$ cat config.mk
export PLATFORM = asap7
export DESIGN_NAME = idma_legalizer_mc_axi
export DESIGN_NICKNAME = d
export VERILOG_FILES = /design/src/rtl/idma_legalizer_mc_pkg.sv /design/src/rtl/idma_legalizer_mc_boundary.sv /design/src/rtl/idma_legalizer_mc_axi.sv
export SDC_FILE = /design/constraint.sdc
export NUM_CORES = 1
export LEC_CHECK = 0
export BUFFER_PORTS_ARGS = -buffer_cell BUFx2_ASAP7_75t_R
export CAP_MARGIN = 25
export CORE_MARGIN = 3
export CORE_UTILIZATION = 60
export CORNER = WC
export DETAILED_ROUTE_END_ITERATION = 7
export GPL_ROUTABILITY_DRIVEN = 1
export PLACE_DENSITY_LB_ADDON = 0.05
export SLEW_MARGIN = 30
export SYNTH_ARGS = -nofsm -noshare
export SYNTH_HDL_FRONTEND = slang
export SYNTH_HIERARCHICAL = 1
export SYNTH_MINIMUM_KEEP_SIZE = 0
export SYNTH_SLANG_ARGS = --single-unit
$ cat constraint.sdc
# times in ps, capacitances in fF
create_clock -name clk_i -period 9960 [get_ports clk_i]
set_clock_uncertainty 10 [all_clocks]
set_input_delay 2490 -clock clk_i [delete_from_list [all_inputs] [get_ports clk_i]]
set_output_delay 2490 -clock clk_i [all_outputs]
set_load 1 [all_outputs]
$ cat src/rtl/idma_legalizer_mc_pkg.sv
// Shared types and helpers for the multi-channel iDMA AXI legalizer.
package idma_legalizer_mc_pkg;

  typedef enum logic {
    SlotIdle,
    SlotActive
  } slot_state_e;

  // Largest burst in bytes: capped by the beat limit and by the 4 KiB page.
  function automatic int unsigned burst_bytes(int unsigned max_beats, int unsigned strb_width);
    return (max_beats * strb_width < 4096) ? max_beats * strb_width : 4096;
  endfunction

endpackage

$ cat src/rtl/idma_legalizer_mc_boundary.sv
// Distance in bytes from an address to the next BurstBytes-aligned boundary.
module idma_legalizer_mc_boundary #(
  parameter int unsigned BurstBytes = 128
) (
  input  logic [$clog2(BurstBytes)-1:0] addr_low,
  output logic [$clog2(BurstBytes):0]   bytes_to_pb
);

  localparam int unsigned BbLog = $clog2(BurstBytes);
  localparam logic [BbLog:0] BbVal = BurstBytes[BbLog:0];

  assign bytes_to_pb = BbVal - {1'b0, addr_low};

endmodule

$ cat src/rtl/idma_legalizer_mc_axi.sv
// Splits one 1D transfer per channel into page- and length-legal AXI bursts,
// interleaving active channels round-robin onto a coupled AR/AW request.
module idma_legalizer_mc_axi
  import idma_legalizer_mc_pkg::*;
#(
  parameter int unsigned NumChannels = 2,
  parameter int unsigned DataWidth   = 64,
  parameter int unsigned AddrWidth   = 32,
  parameter int unsigned LenWidth    = 32,
  parameter int unsigned MaxBeats    = 256
) (
  input  logic                                               clk_i,
  input  logic                                               rst_i,
  input  logic [NumChannels*AddrWidth-1:0]                   req_src_addr_i,
  input  logic [NumChannels*AddrWidth-1:0]                   req_dst_addr_i,
  input  logic [NumChannels*LenWidth-1:0]                    req_length_i,
  input  logic [NumChannels-1:0]                             req_valid_i,
  output logic [NumChannels-1:0]                             req_ready_o,
  input  logic [NumChannels-1:0]                             kill_i,
  output logic [AddrWidth-1:0]                               r_addr_o,
  output logic [7:0]                                         r_len_o,
  output logic [$clog2(DataWidth/8)-1:0]                     r_offset_o,
  output logic                                               r_valid_o,
  input  logic                                               r_ready_i,
  output logic [AddrWidth-1:0]                               w_addr_o,
  output logic [7:0]                                         w_len_o,
  output logic [$clog2(DataWidth/8)-1:0]                     w_offset_o,
  output logic                                               w_last_o,
  output logic                                               w_valid_o,
  input  logic                                               w_ready_i,
  output logic [((NumChannels > 1) ? $clog2(NumChannels) : 1)-1:0] chan_o,
  output logic [NumChannels-1:0]                             done_o,
  output logic [NumChannels-1:0]                             busy_o
);

  localparam int unsigned StrbWidth   = DataWidth / 8;
  localparam int unsigned OffsetWidth = $clog2(StrbWidth);
  localparam int unsigned BurstBytes  = burst_bytes(MaxBeats, StrbWidth);
  localparam int unsigned PbWidth     = $clog2(BurstBytes) + 1;
  localparam int unsigned ChanWidth   = (NumChannels > 1) ? $clog2(NumChannels) : 1;

  typedef struct packed {
    logic [AddrWidth-1:0] src;
    logic [AddrWidth-1:0] dst;
    logic [LenWidth-1:0]  remaining;
    slot_state_e          state;
  } slot_t;

  function automatic logic [ChanWidth-1:0] rr_idx(int unsigned base, int unsigned off);
    int unsigned s;
    s = base + off;
    if (s >= NumChannels) s = s - NumChannels;
    return ChanWidth'(s);
  endfunction

  slot_t                  slots [NumChannels];
  logic [NumChannels-1:0] active;
  logic [NumChannels-1:0] done_q;
  logic                   locked;
  logic [ChanWidth-1:0]   lock_idx;
  logic [ChanWidth-1:0]   ptr;
  logic [ChanWidth-1:0]   grant;
  logic                   found;
  logic                   fire;
  logic                   last;
  logic [PbWidth-1:0]     pb_src;
  logic [PbWidth-1:0]     pb_dst;
  logic [LenWidth-1:0]    chunk;
  logic [LenWidth-1:0]    r_span;
  logic [LenWidth-1:0]    w_span;

  always_comb begin
    for (int unsigned c = 0; c < NumChannels; c++) begin
      active[c] = (slots[c].state == SlotActive);
    end
  end

  // A stalled grant stays put; a kill on it drops valid instead of re-arbitrating.
  always_comb begin
    grant = '0;
    found = 1'b0;
    if (locked) begin
      grant = lock_idx;
      found = active[lock_idx] & ~kill_i[lock_idx];
    end else begin
      for (int unsigned i = 0; i < NumChannels; i++) begin
        if (!found && active[rr_idx(32'(ptr), i)] && !kill_i[rr_idx(32'(ptr), i)]) begin
          found = 1'b1;
          grant = rr_idx(32'(ptr), i);
        end
      end
    end
  end

  idma_legalizer_mc_boundary #(.BurstBytes(BurstBytes)) i_pb_src (
    .addr_low    (slots[grant].src[PbWidth-2:0]),
    .bytes_to_pb (pb_src)
  );

  idma_legalizer_mc_boundary #(.BurstBytes(BurstBytes)) i_pb_dst (
    .addr_low    (slots[grant].dst[PbWidth-2:0]),
    .bytes_to_pb (pb_dst)
  );

  always_comb begin
    chunk = slots[grant].remaining;
    if (LenWidth'(pb_src) < chunk) chunk = LenWidth'(pb_src);
    if (LenWidth'(pb_dst) < chunk) chunk = LenWidth'(pb_dst);
    r_span = chunk + LenWidth'(slots[grant].src[OffsetWidth-1:0]) - LenWidth'(1);
    w_span = chunk + LenWidth'(slots[grant].dst[OffsetWidth-1:0]) - LenWidth'(1);
    last   = (chunk == slots[grant].remaining);
    fire   = found & r_ready_i & w_ready_i;
  end

  always_comb begin
    r_addr_o   = '0;
    r_len_o    = '0;
    r_offset_o = '0;
    w_addr_o   = '0;
    w_len_o    = '0;
    w_offset_o = '0;
    w_last_o   = 1'b0;
    chan_o     = '0;
    if (found) begin
      r_addr_o   = {slots[grant].src[AddrWidth-1:OffsetWidth], {OffsetWidth{1'b0}}};
      r_len_o    = 8'(r_span >> OffsetWidth);
      r_offset_o = slots[grant].src[OffsetWidth-1:0];
      w_addr_o   = {slots[grant].dst[AddrWidth-1:OffsetWidth], {OffsetWidth{1'b0}}};
      w_len_o    = 8'(w_span >> OffsetWidth);
      w_offset_o = slots[grant].dst[OffsetWidth-1:0];
      w_last_o   = last;
      chan_o     = grant;
    end
  end

  assign r_valid_o   = found;
  assign w_valid_o   = found;
  assign req_ready_o = ~active & ~kill_i;
  assign busy_o      = active;
  assign done_o      = done_q;

  always_ff @(posedge clk_i) begin
    if (rst_i) begin
      for (int unsigned c = 0; c < NumChannels; c++) begin
        slots[c] <= '{src: '0, dst: '0, remaining: '0, state: SlotIdle};
      end
      done_q   <= '0;
      locked   <= 1'b0;
      lock_idx <= '0;
      ptr      <= '0;
    end else begin
      done_q <= '0;
      for (int unsigned c = 0; c < NumChannels; c++) begin
        if (kill_i[c]) begin
          slots[c].state <= SlotIdle;
        end else if (fire && grant == ChanWidth'(c)) begin
          slots[c].src       <= slots[c].src + AddrWidth'(chunk);
          slots[c].dst       <= slots[c].dst + AddrWidth'(chunk);
          slots[c].remaining <= slots[c].remaining - chunk;
          if (last) begin
            slots[c].state <= SlotIdle;
            done_q[c]      <= 1'b1;
          end
        end else if (req_valid_i[c] && !active[c]) begin
          slots[c].src       <= req_src_addr_i[c*AddrWidth +: AddrWidth];
          slots[c].dst       <= req_dst_addr_i[c*AddrWidth +: AddrWidth];
          slots[c].remaining <= req_length_i[c*LenWidth +: LenWidth];
          if (req_length_i[c*LenWidth +: LenWidth] != '0) begin
            slots[c].state <= SlotActive;
          end else begin
            done_q[c] <= 1'b1;
          end
        end
      end
      if (fire || (locked && kill_i[lock_idx])) begin
        locked <= 1'b0;
      end else if (found && !(r_ready_i && w_ready_i)) begin
        locked   <= 1'b1;
        lock_idx <= grant;
      end
      if (fire) ptr <= rr_idx(32'(grant), 1);
    end
  end

endmodule

=== Word-level counts from Yosys, hierarchy flattened ===
Memory sizes are Yosys's and may differ from the RTL's.
Cells that the tools add are included.
Widths: inputs -> output; s select.

* Output and inout port bits: 96
* Bits in read-only memories: 0
* Logic and storage cells: 187
* Flip-flop bits (word level): 5
* Memories: 1
* Input port bits: 200
* Latch bits: 0
* RAM bits: 194

{| class="wikitable"
|+ Memory list
! name !! words !! width !! rd ports !! clocked after Yosys merged registers in !! wr ports !! RTL line !! text
|-
| slots || 2 || 97 || 3 || 0 || 2 || idma_legalizer_mc_axi.sv:56 || <nowiki>slot_t slots [NumChannels];</nowiki>
|}

* Add/sub/neg operators: 17
* Reduce and logical (&&, ||, !) cells: 23
* Divide/modulo/power cells: 0
* Shift operators: 0
* Muxes and demuxes: 105
* Bitwise operators: 27
* $lt $le $gt $ge: 8
* Multipliers: 0
* Eq/ne operators: 1

{| class="wikitable"
|+ Operators with widths
! operator !! count
|-
| $mux 32 || 16
|-
| $add 32x32->32 || 4
|-
| $mux 1 || 85
|-
| $lt 12x32->1 || 2
|-
| $reduce_bool 32->1 || 2
|-
| $sub 32x32->32 || 2
|-
| $eq 32x32->1 || 1
|-
| $sub 12x11->12 const A || 2
|-
| $add 11x3->11 || 2
|-
| $sub 11x1->11 const B || 2
|-
| $or 1x1->1 || 18
|-
| $mux 8 || 2
|-
| $logic_and 1x1->1 || 10
|-
| $logic_not 1->1 || 6
|-
| $lt 1x2->1 const B || 3
|-
| $mux 3 || 2
|-
| $reduce_or 2->1 || 3
|-
| $add 1x1->2 const B || 2
|-
| $ge 2x2->1 const B || 2
|-
| $not 2->2 || 2
|-
| $and 1x1->1 || 3
|-
| $not 1->1 || 3
|-
| $sub 1x1->1 const B || 3
|-
| $and 2x2->2 || 1
|-
| other kinds (3) || 3
|}

=== Logic depth before layout (Yosys ltp) ===
Gate-level depths: netlist of run 1.
An unclocked memory read counts as a cell.

* Depth in word-level cells: 28
* Mapped depth: 44
* Mapped depth without buffers: 35

=== Hierarchy ===
The synthesis of run 1 kept the hierarchy.

{| class="wikitable"
|+ Modules (own cells, without submodules)
! module !! instances !! area an instance (sq um) !! seq. area each (sq um) !! cells an instance
|-
| idma_legalizer_mc_axi || 1 || 283.114 || 58.028 || 2458
|-
| idma_legalizer_mc_boundary || 2 || 2.639 || 0.000 || 23
|}

=== Worst setup path before layout of run 1 ===
OpenSTA, ideal clock, no wires.

* Path type: input port to output port
* From: input kill_i[1]
* To: output w_len_o[7]
* Data required time: 7460.0 ps
* Arrival time: 4198.1 ps
* Setup slack: 3261.9 ps
* Cell stages on the path: 40
* Path through: OR2x2 > AO211x2 > AND2x2 > BUFx2 > BUFx2 > BUFx2 > OA21x2 > OR5x1 > BUFx3 > OR4x1 > XOR2x2 > INVx1 > OAI22x1 > OR3x1 > AND2x2 > OR4x1 > AND3x1 > AO31x2 > [4 not listed] > OA211x2 > OA21x2 > BUFx6f > OR3x2 > BUFx2 > AND2x2 > BUFx3 > XNOR2x2 > OA21x2 > OA21x2 > BUFx2 > FAx1 > AO21x1 > AND4x1 > OA21x2 > AO21x1 > XOR2x2 > AND2x2

* Cells in the longest elaborated chain, start to end: 20

{| class="wikitable"
|+ RTL lines
! what !! RTL line !! text
|-
| start, declared || idma_legalizer_mc_axi.sv:19 || <nowiki>input logic [NumChannels-1:0] kill_i,</nowiki>
|-
| $mux 1 (not written as such) (2 in series) || idma_legalizer_mc_axi.sv:87 || <nowiki>if (!found && active[rr_idx(32'(ptr), i)] && !kill_i[rr_idx(32'(ptr), i)]) begin</nowiki>
|-
| $logic_not 1->1 || idma_legalizer_mc_axi.sv:87 ||
|-
| $logic_and 1x1->1 || idma_legalizer_mc_axi.sv:87 ||
|-
| $mux 1 || idma_legalizer_mc_axi.sv:87 ||
|-
| $mux 1 || idma_legalizer_mc_axi.sv:82 || <nowiki>if (locked) begin</nowiki>
|-
| $logic_not 1->1 || idma_legalizer_mc_axi.sv:87 ||
|-
| $logic_and 1x1->1 (2 in series) || idma_legalizer_mc_axi.sv:87 ||
|-
| $mux 1 * || idma_legalizer_mc_axi.sv:87 ||
|-
| [3 not listed] || n/a ||
|-
| via pb_src[10] || idma_legalizer_mc_axi.sv:66 || <nowiki>logic [PbWidth-1:0] pb_src;</nowiki>
|-
| $lt 12x32->1 || idma_legalizer_mc_axi.sv:107 || <nowiki>if (LenWidth'(pb_src) < chunk) chunk = LenWidth'(pb_src);</nowiki>
|-
| $mux 32 * || idma_legalizer_mc_axi.sv:107 ||
|-
| $lt 12x32->1 || idma_legalizer_mc_axi.sv:108 || <nowiki>if (LenWidth'(pb_dst) < chunk) chunk = LenWidth'(pb_dst);</nowiki>
|-
| $mux 32 * || idma_legalizer_mc_axi.sv:108 ||
|-
| $add 11x3->11 * || idma_legalizer_mc_axi.sv:110 || <nowiki>w_span = chunk + LenWidth'(slots[grant].dst[OffsetWidth-1:0]) - LenWidth'(1);</nowiki>
|-
| $sub 11x1->11 * || idma_legalizer_mc_axi.sv:110 ||
|-
| $mux 8 * || idma_legalizer_mc_axi.sv:124 || <nowiki>if (found) begin</nowiki>
|-
| end, declared || idma_legalizer_mc_axi.sv:26 || <nowiki>output logic [7:0] w_len_o,</nowiki>
|}

Mark *: on every way through the listed nets, which the timed path passes. The rest lies on a longest branch. The select of a mux whose other input is x is not followed.

=== Worst setup path in the final report of run 1 ===
Ends and elaborated chain as after synthesis.

==> flow_metrics.env, run 1 <==
export IMPL_die_y_um=27.9
export IMPL_synth_area_leaders="DFFHQNx1 20%, AO21x1 8.5%, XNOR2x2 6.0%"
export IMPL_critPathLaunchType="primary input"
export IMPL_hpwl_um=7240
export IMPL_n_fill_cell=2634
export IMPL_vias_per_cell=9.27
export IMPL_slew_violations=0
export IMPL_grt_pass1_vias=22600
export IMPL_finalHoldViolCount=0
export IMPL_final_util=0.655
export IMPL_dieArea_um2=780
export IMPL_finalWorstPathRequiredPeriod_ps=6971
export IMPL_async_reset_ff_frac=0
export IMPL_ff2ff_path_depth=34
export IMPL_io_buffers=289
export IMPL_p_sw_uw=90.7
export IMPL_nNetsFinal=2828
export IMPL_drt_total_wl_um=9270
export IMPL_p_clk_frac=0.102
export IMPL_period_share=0.700
export IMPL_max_slew_margin=0.313
export IMPL_cap_violations=0
export IMPL_worst_path_max_fanout=34
export IMPL_fin_setup_tns_ps=0
export IMPL_drive_gt1_frac=0.381
export IMPL_syn_mean_instance_area_um2=0.115
export IMPL_synth_cell_types=52
export IMPL_ys_warn_count=34
export IMPL_p_int_uw=111
export IMPL_diodes=0
export IMPL_routedWlPerCell_um=3.32
export IMPL_setup_viol=0
export IMPL_post_cts_resized=0
export IMPL_cts_setup_buffers=0
export IMPL_clk_latency_ps=125
export IMPL_max_slew_worst_pin_slew_ps=220
export IMPL_cp_slowest_cell="AND2x2"
export IMPL_grt_pass1_wl_um=13200
export IMPL_worst_path_most_repeated_cell="AND2x2"
export IMPL_pwr_share_comb=0.778
export IMPL_overflow=0
export IMPL_outcome="finished clean"
export IMPL_synthCells=2504
export IMPL_syn_to_final_growth_pct=7.27
export IMPL_cts_root_buffer="BUFx8"
export IMPL_drtPass1Iterations=5
export IMPL_drt_iter0_drc=692
export IMPL_slowest_delay_ps=118
export IMPL_grt_start_max_net_pins=121
export IMPL_dpl_worst_slack_ps=3035
export IMPL_finalWeightedCongestion=0.647
export IMPL_powerDensity_nw_per_um2=664
export IMPL_start_util=0.610
export IMPL_worstHoldPathCells=1
export IMPL_cts_hold_buf=0
export IMPL_h_tree_depth=4
export IMPL_crit_type="in2out"
export IMPL_critPathCaptureType="output port"
export IMPL_drc=0
export IMPL_p_seq_frac=0.120
export IMPL_rows=80
export IMPL_synth_flop_cell="DFFHQNx1"
export IMPL_fin_ws_ps=2989
export IMPL_tritoncts="built"
export IMPL_cts_buffers=17
export IMPL_dieWidth_um=27.9
export IMPL_hp_class="reg2reg"
export IMPL_yosysTopAreaCellShare=0.201
export IMPL_yosys_area_top_type="DFFHQNx1"
export IMPL_rsz0062_at_grt="no"
export IMPL_grt_total_usage=0.136
export IMPL_cts_sinks=199
export IMPL_ant_nets=0
export IMPL_dpl_cell_area_um2=299
export IMPL_num_vias=25900
export IMPL_fin_area_um2=309
export IMPL_cp_required_ps=7460
export IMPL_ios=296
export IMPL_switching_share=0.441
export IMPL_ys_seq_elements=199
export IMPL_leakage_nw=3950
export IMPL_core_um2=472
export IMPL_max_freq_mhz=143
export IMPL_critPathArrivalTime_ps=4471
export IMPL_synth_seq_area_share=0.201
export IMPL_clk_path_buf_depth=2
export IMPL_syn_cell_area_um2=288
export IMPL_cts_clk_slew_worst_paths_ps=24
export IMPL_peakVddDrop_v=0.000548
==> layout by cell type, fill, tap and decap left out, types with 103 or more instances in the layout <==
cell type / count
XNOR2x2: 107
OA21x2: 130
BUFx2: 319
AND3x1: 108
INVx1: 220
DFFHQNx1: 199
AO21x1: 280
AND2x2: 131
OR3x1: 154
OAI21x1: 103
==> per-layer routing <==
layer / part of all wire / up-vias / GRT usage / wire, um
M1: - / 9343 / - / -
M2: 0.31 / 14100 / 0.279 / 2900
M3: 0.48 / 2118 / 0.279 / 4490
M4: 0.14 / 299 / 0.0498 / 1290
M5: 0.063 / 2 / 0.0536 / 588
M6: 0.00011 / 0 / 0 / 1
M7: 0 / - / 0 / 0
==> worst max-delay path, delay by kind of cell <==
kind / cells / cell delay (ps)
simple gates: 14 / 918
fa+ha+maj: 1 / 63
buf+inv: 5 / 275
xor+xnor: 3 / 153
compound gates: 11 / 543
==> through the flow <==
stage / power (mW) / std cells / hold WS [ps]
3_3_place_gp: 0.181 / 2745 / 70.6
2_1_floorplan: 0.168 / 2509 / 68.0
4_1_cts: 0.203 / 2785 / 72.0
5_1_grt: 0.211 / 2793 / 75.5
3_5_place_dp: 0.183 / 2753 / 71.7
6_report: 0.205 / 2793 / 72.4
==> state kept, by name, summed over array words and instances (netlist names) <==
register and count:
done_o 2, lock_idx 1, locked 1, ptr 1, slots 194
==> synth_stat cells (53+ instances only) <==
cell type and count:
NAND2x1 87, INVx1 222, MAJx2 53, OAI21x1 103, AND3x1 108, OA211x2 80
AO221x1 71, NOR2x1 60, BUFx2 219, AND2x2 131, AO21x1 280, OR3x1 154
AO32x1 64, XNOR2x2 107, OA21x2 130, OR4x1 75, DFFHQNx1 199
==> worst paths after layout <==
| path | start | endpoint | slack, ps |
|---|---|---|---|
| setup / recovery | kill_i[1] | w_len_o[7] | 2989 |
| hold / removal | slots[1][18]$_DFFE_PP_ | slots[1][18]$_DFFE_PP_ | 72 |
| setup reg to reg | slots[1][0]$_SDFFCE_PN0P_ | slots[1][19]$_DFFE_PP_ | 7651 |
| hold reg to reg | slots[1][18]$_DFFE_PP_ | slots[1][18]$_DFFE_PP_ | 72 |
==> cell families after synthesis <==
family / share of synthesized area
adder cells (fa/ha/maj): 0.0298
buffers and inverters: 0.100
flip-flops: 0.201
other: 0.000152
AND/OR/NAND/NOR: 0.249
XOR/XNOR: 0.0723
AO/OA/AOI/OAI: 0.347
==> power groups by stage <==
stage,Clock [mW],Sequential (mW),Combinational (mW)
after floorplan,0,0.0243,0.144
after global placement,0,0.0252,0.155
after detailed placement,0,0.0253,0.157
after CTS,0.0209,0.0247,0.158
after global routing,0.0216,0.0249,0.165
final,0.0209,0.0247,0.160
==> layout make-up <==
cell class                      count  area, um^2  area share
Tap cell                          160        4.67      0.0151
Multi-Input combinational cell   1835         201       0.651
Timing Repair Buffer              338        26.7      0.0864
Clock buffer                       25        6.98      0.0226
Tie cell                            6       0.262    0.000848
Inverter                          223        9.84      0.0318
Clock inverter                      7        1.43     0.00462
Sequential cell                   199        58.0       0.188
Power figures use the tool's default switching activity.
==> run 2, diff against run 1 <==
--- a/config.mk
+++ b/config.mk
@@ -8,7 +8,7 @@
 export BUFFER_PORTS_ARGS = -buffer_cell BUFx2_ASAP7_75t_R
 export CAP_MARGIN = 25
 export CORE_MARGIN = 3
-export CORE_UTILIZATION = 60
+export CORE_UTILIZATION = 54
 export CORNER = WC
 export DETAILED_ROUTE_END_ITERATION = 7
 export GPL_ROUTABILITY_DRIVEN = 1
==> constraint.sdc (replaced) <==
# times in ps, capacitances in fF
create_clock -name clk_i -period 5620 [get_ports clk_i]
set_clock_uncertainty 10 [all_clocks]
set_input_delay 1405 -clock clk_i [delete_from_list [all_inputs] [get_ports clk_i]]
set_output_delay 1405 -clock clk_i [all_outputs]
set_load 1 [all_outputs]
==> run 2 against run 1 <==
Compared with the run above: die area is 8.7% higher; register-to-register slack worse by 4300 ps; cell area is 0.95% higher; sequential cell count stayed put; routed wire length is 3.3% higher; core utilization is 5.8 points lower; sequential power is 76% higher; global-route usage is 0.82 points lower; sequential share of layout area is 0.18 points lower; worst setup slack worse by 2200 ps; critical path depth stayed put; final cell count is 0.50% higher.
==> flow_metrics.env, run 2 (synthesis gave the netlist of run 1 again) <==
export IMPL_finalWeightedCongestion=0.648
export IMPL_drc=0
export IMPL_largest_register_ffs=194
export IMPL_path_delay_family="simple AND/OR/NAND/NOR gates"
export IMPL_fin_setup_tns_ps=0
export IMPL_clk_path_buf_depth=2
export IMPL_crit_type="in2out"
export IMPL_n_fill_cell=2967
export IMPL_cts_sinks=199
export IMPL_routedWlPerCell_um=3.41
export IMPL_cts_hold_buf=0
export IMPL_cap_violations=0
export IMPL_cp_slowest_cell="AND2x2"
export IMPL_diodes=0
export IMPL_finalHoldViolCount=0
export IMPL_tritoncts="built"
export IMPL_cp_required_ps=4205
export IMPL_max_slew_worst_pin_slew_ps=218
export IMPL_finalPower_uw=360
export IMPL_grt_pass1_wl_um=13600
export IMPL_peakVddDrop_v=0.000766
export IMPL_drt_iter0_drc=784
export IMPL_io_buffers=289
export IMPL_core_um2=523
export IMPL_finalWorstPathRequiredPeriod_ps=4800
export IMPL_critPathArrivalTime_ps=3385
export IMPL_dieWidth_um=29.1
export IMPL_rows=84
export IMPL_drive_gt1_frac=0.383
export IMPL_critPathCaptureType="output port"
export IMPL_hpwl_um=7450
export IMPL_path_buf_inv=5
export IMPL_critPathLaunch="kill_i[1]"
export IMPL_cp_endpoint="r_len_o[7]"
export IMPL_drt_total_wl_um=9580
export IMPL_ff2ff_path_depth=34
export IMPL_cts_buffers=17
export IMPL_rsz0062_at_grt="no"
export IMPL_post_cts_resized=0
export IMPL_vias_per_cell=9.21
export IMPL_slew_violations=0
export IMPL_overflow=0
export IMPL_powerDensity_nw_per_um2=1150
export IMPL_h_tree_depth=4
export IMPL_r2r_end="slots[1][19]$_DFFE_PP_"
export IMPL_leakage_nw=4020
export IMPL_worst_path_max_fanout=34
export IMPL_rrSetupSlack_ps=3319
export IMPL_layout_common_cells="313 x BUFx2, 280 x AO21x1, 220 x INVx1, 199 x DFFHQNx1, 154 x OR3x1"
export IMPL_max_slew_margin=0.319
export IMPL_worst_path_stages=34
export IMPL_ios=296
export IMPL_dieArea_um2=847
export IMPL_cts_setup_buffers=0
export IMPL_cts_root_buffer="BUFx8"
export IMPL_worst_path_most_repeated_cell="AND2x2"
export IMPL_drtPass1Iterations=6
export IMPL_critPathLaunchType="primary input"
export IMPL_grt_pass1_vias=22400
export IMPL_grt_start_max_net_pins=97
export IMPL_ant_nets=0
export IMPL_grt_total_usage=0.128
export IMPL_nNetsFinal=2834
export IMPL_num_vias=25900
export IMPL_period_share=0.854
export IMPL_regMostFlops="slots"
export IMPL_die_y_um=29.1
export IMPL_cts_clk_slew_worst_paths_ps=24
export IMPL_setup_viol=0
export IMPL_outcome="finished clean"
export IMPL_hp_class="reg2reg"
export IMPL_start_util=0.551
export IMPL_syn_to_final_growth_pct=8.29
export IMPL_r2r_start="slots[1][0]$_SDFFCE_PN0P_"
export IMPL_max_freq_mhz=208
export IMPL_final_common_cell="BUFx2"
export IMPL_clk_latency_ps=128
export IMPL_slowest_delay_ps=120
==> run 2: cell count changes in the layout (fill, tap and decap cells not counted), moves of 2 or more <==
cell,change
CKINVDCx9p33,+2
BUFx10,+3
CKINVDCx8,+3
BUFx5,+2
BUFx24,-3
BUFx3,-2
INVx3,+2
BUFx16f,+6
BUFx2,-6
==> run 2: worst min-delay path by stage <==
| stage | start | to | cells past startpoint |
|---|---|---|---|
| 4_1_cts | slots[1][18]$_DFFE_PP_ | slots[1][18]$_DFFE_PP_ | 1 |
| 3_5_place_dp | slots[1][18]$_DFFE_PP_ | slots[1][18]$_DFFE_PP_ | 1 |
| 6_report | slots[1][18]$_DFFE_PP_ | slots[1][18]$_DFFE_PP_ | 1 |
| 5_1_grt | slots[1][18]$_DFFE_PP_ | slots[1][18]$_DFFE_PP_ | 1 |
| 2_1_floorplan | slots[1][18]$_DFFE_PP_ | slots[1][18]$_DFFE_PP_ | 1 |
| 3_3_place_gp | slots[1][18]$_DFFE_PP_ | slots[1][18]$_DFFE_PP_ | 1 |
==> run 2: cell type report <==
| type | count | area (um^2) | area share |
|---|---|---|---|
| Inverter | 223 | 9.84 | 0.0315 |
| Tie cell | 6 | 0.262 | 0.000840 |
| Clock inverter | 13 | 3.24 | 0.0104 |
| Tap cell | 168 | 4.90 | 0.0157 |
| Clock buffer | 19 | 5.72 | 0.0183 |
| Timing Repair Buffer | 344 | 28.9 | 0.0925 |
| Sequential cell | 199 | 58.0 | 0.186 |
| Multi-Input combinational cell | 1835 | 201 | 0.645 |
==> run 2: power by group <==
part / leakage, nW / total, mW / switching [mW] / internal [mW]
registers: 532 / 0.0434 / 0.00486 / 0.0380
clock network: 156 / 0.0354 / 0.0165 / 0.0188
logic: 3330 / 0.281 / 0.141 / 0.137
==> run 2: layer usage <==
metal	up-vias	track usage	wire (um)
M1	9355	-	-
M2	14000	0.265	3140
M3	2176	0.261	4610
M4	341	0.0461	1260
M5	6	0.0483	563
M6	0	0	8
M7	-	0	0
==> run 2: stage by stage <==
step                      setup WS, ps  instances  utilization  hold slack (ps)  cell area [um^2]
after global placement             896       2753        0.570             70.2               298
final                              820       2807        0.597             72.7               312
after detailed placement           867       2759        0.573             71.0               300
after global routing               788       2807        0.597             73.5               312
after CTS                          863       2791        0.590             71.3               309
after floorplan                   1092       2509            -             68.0               289
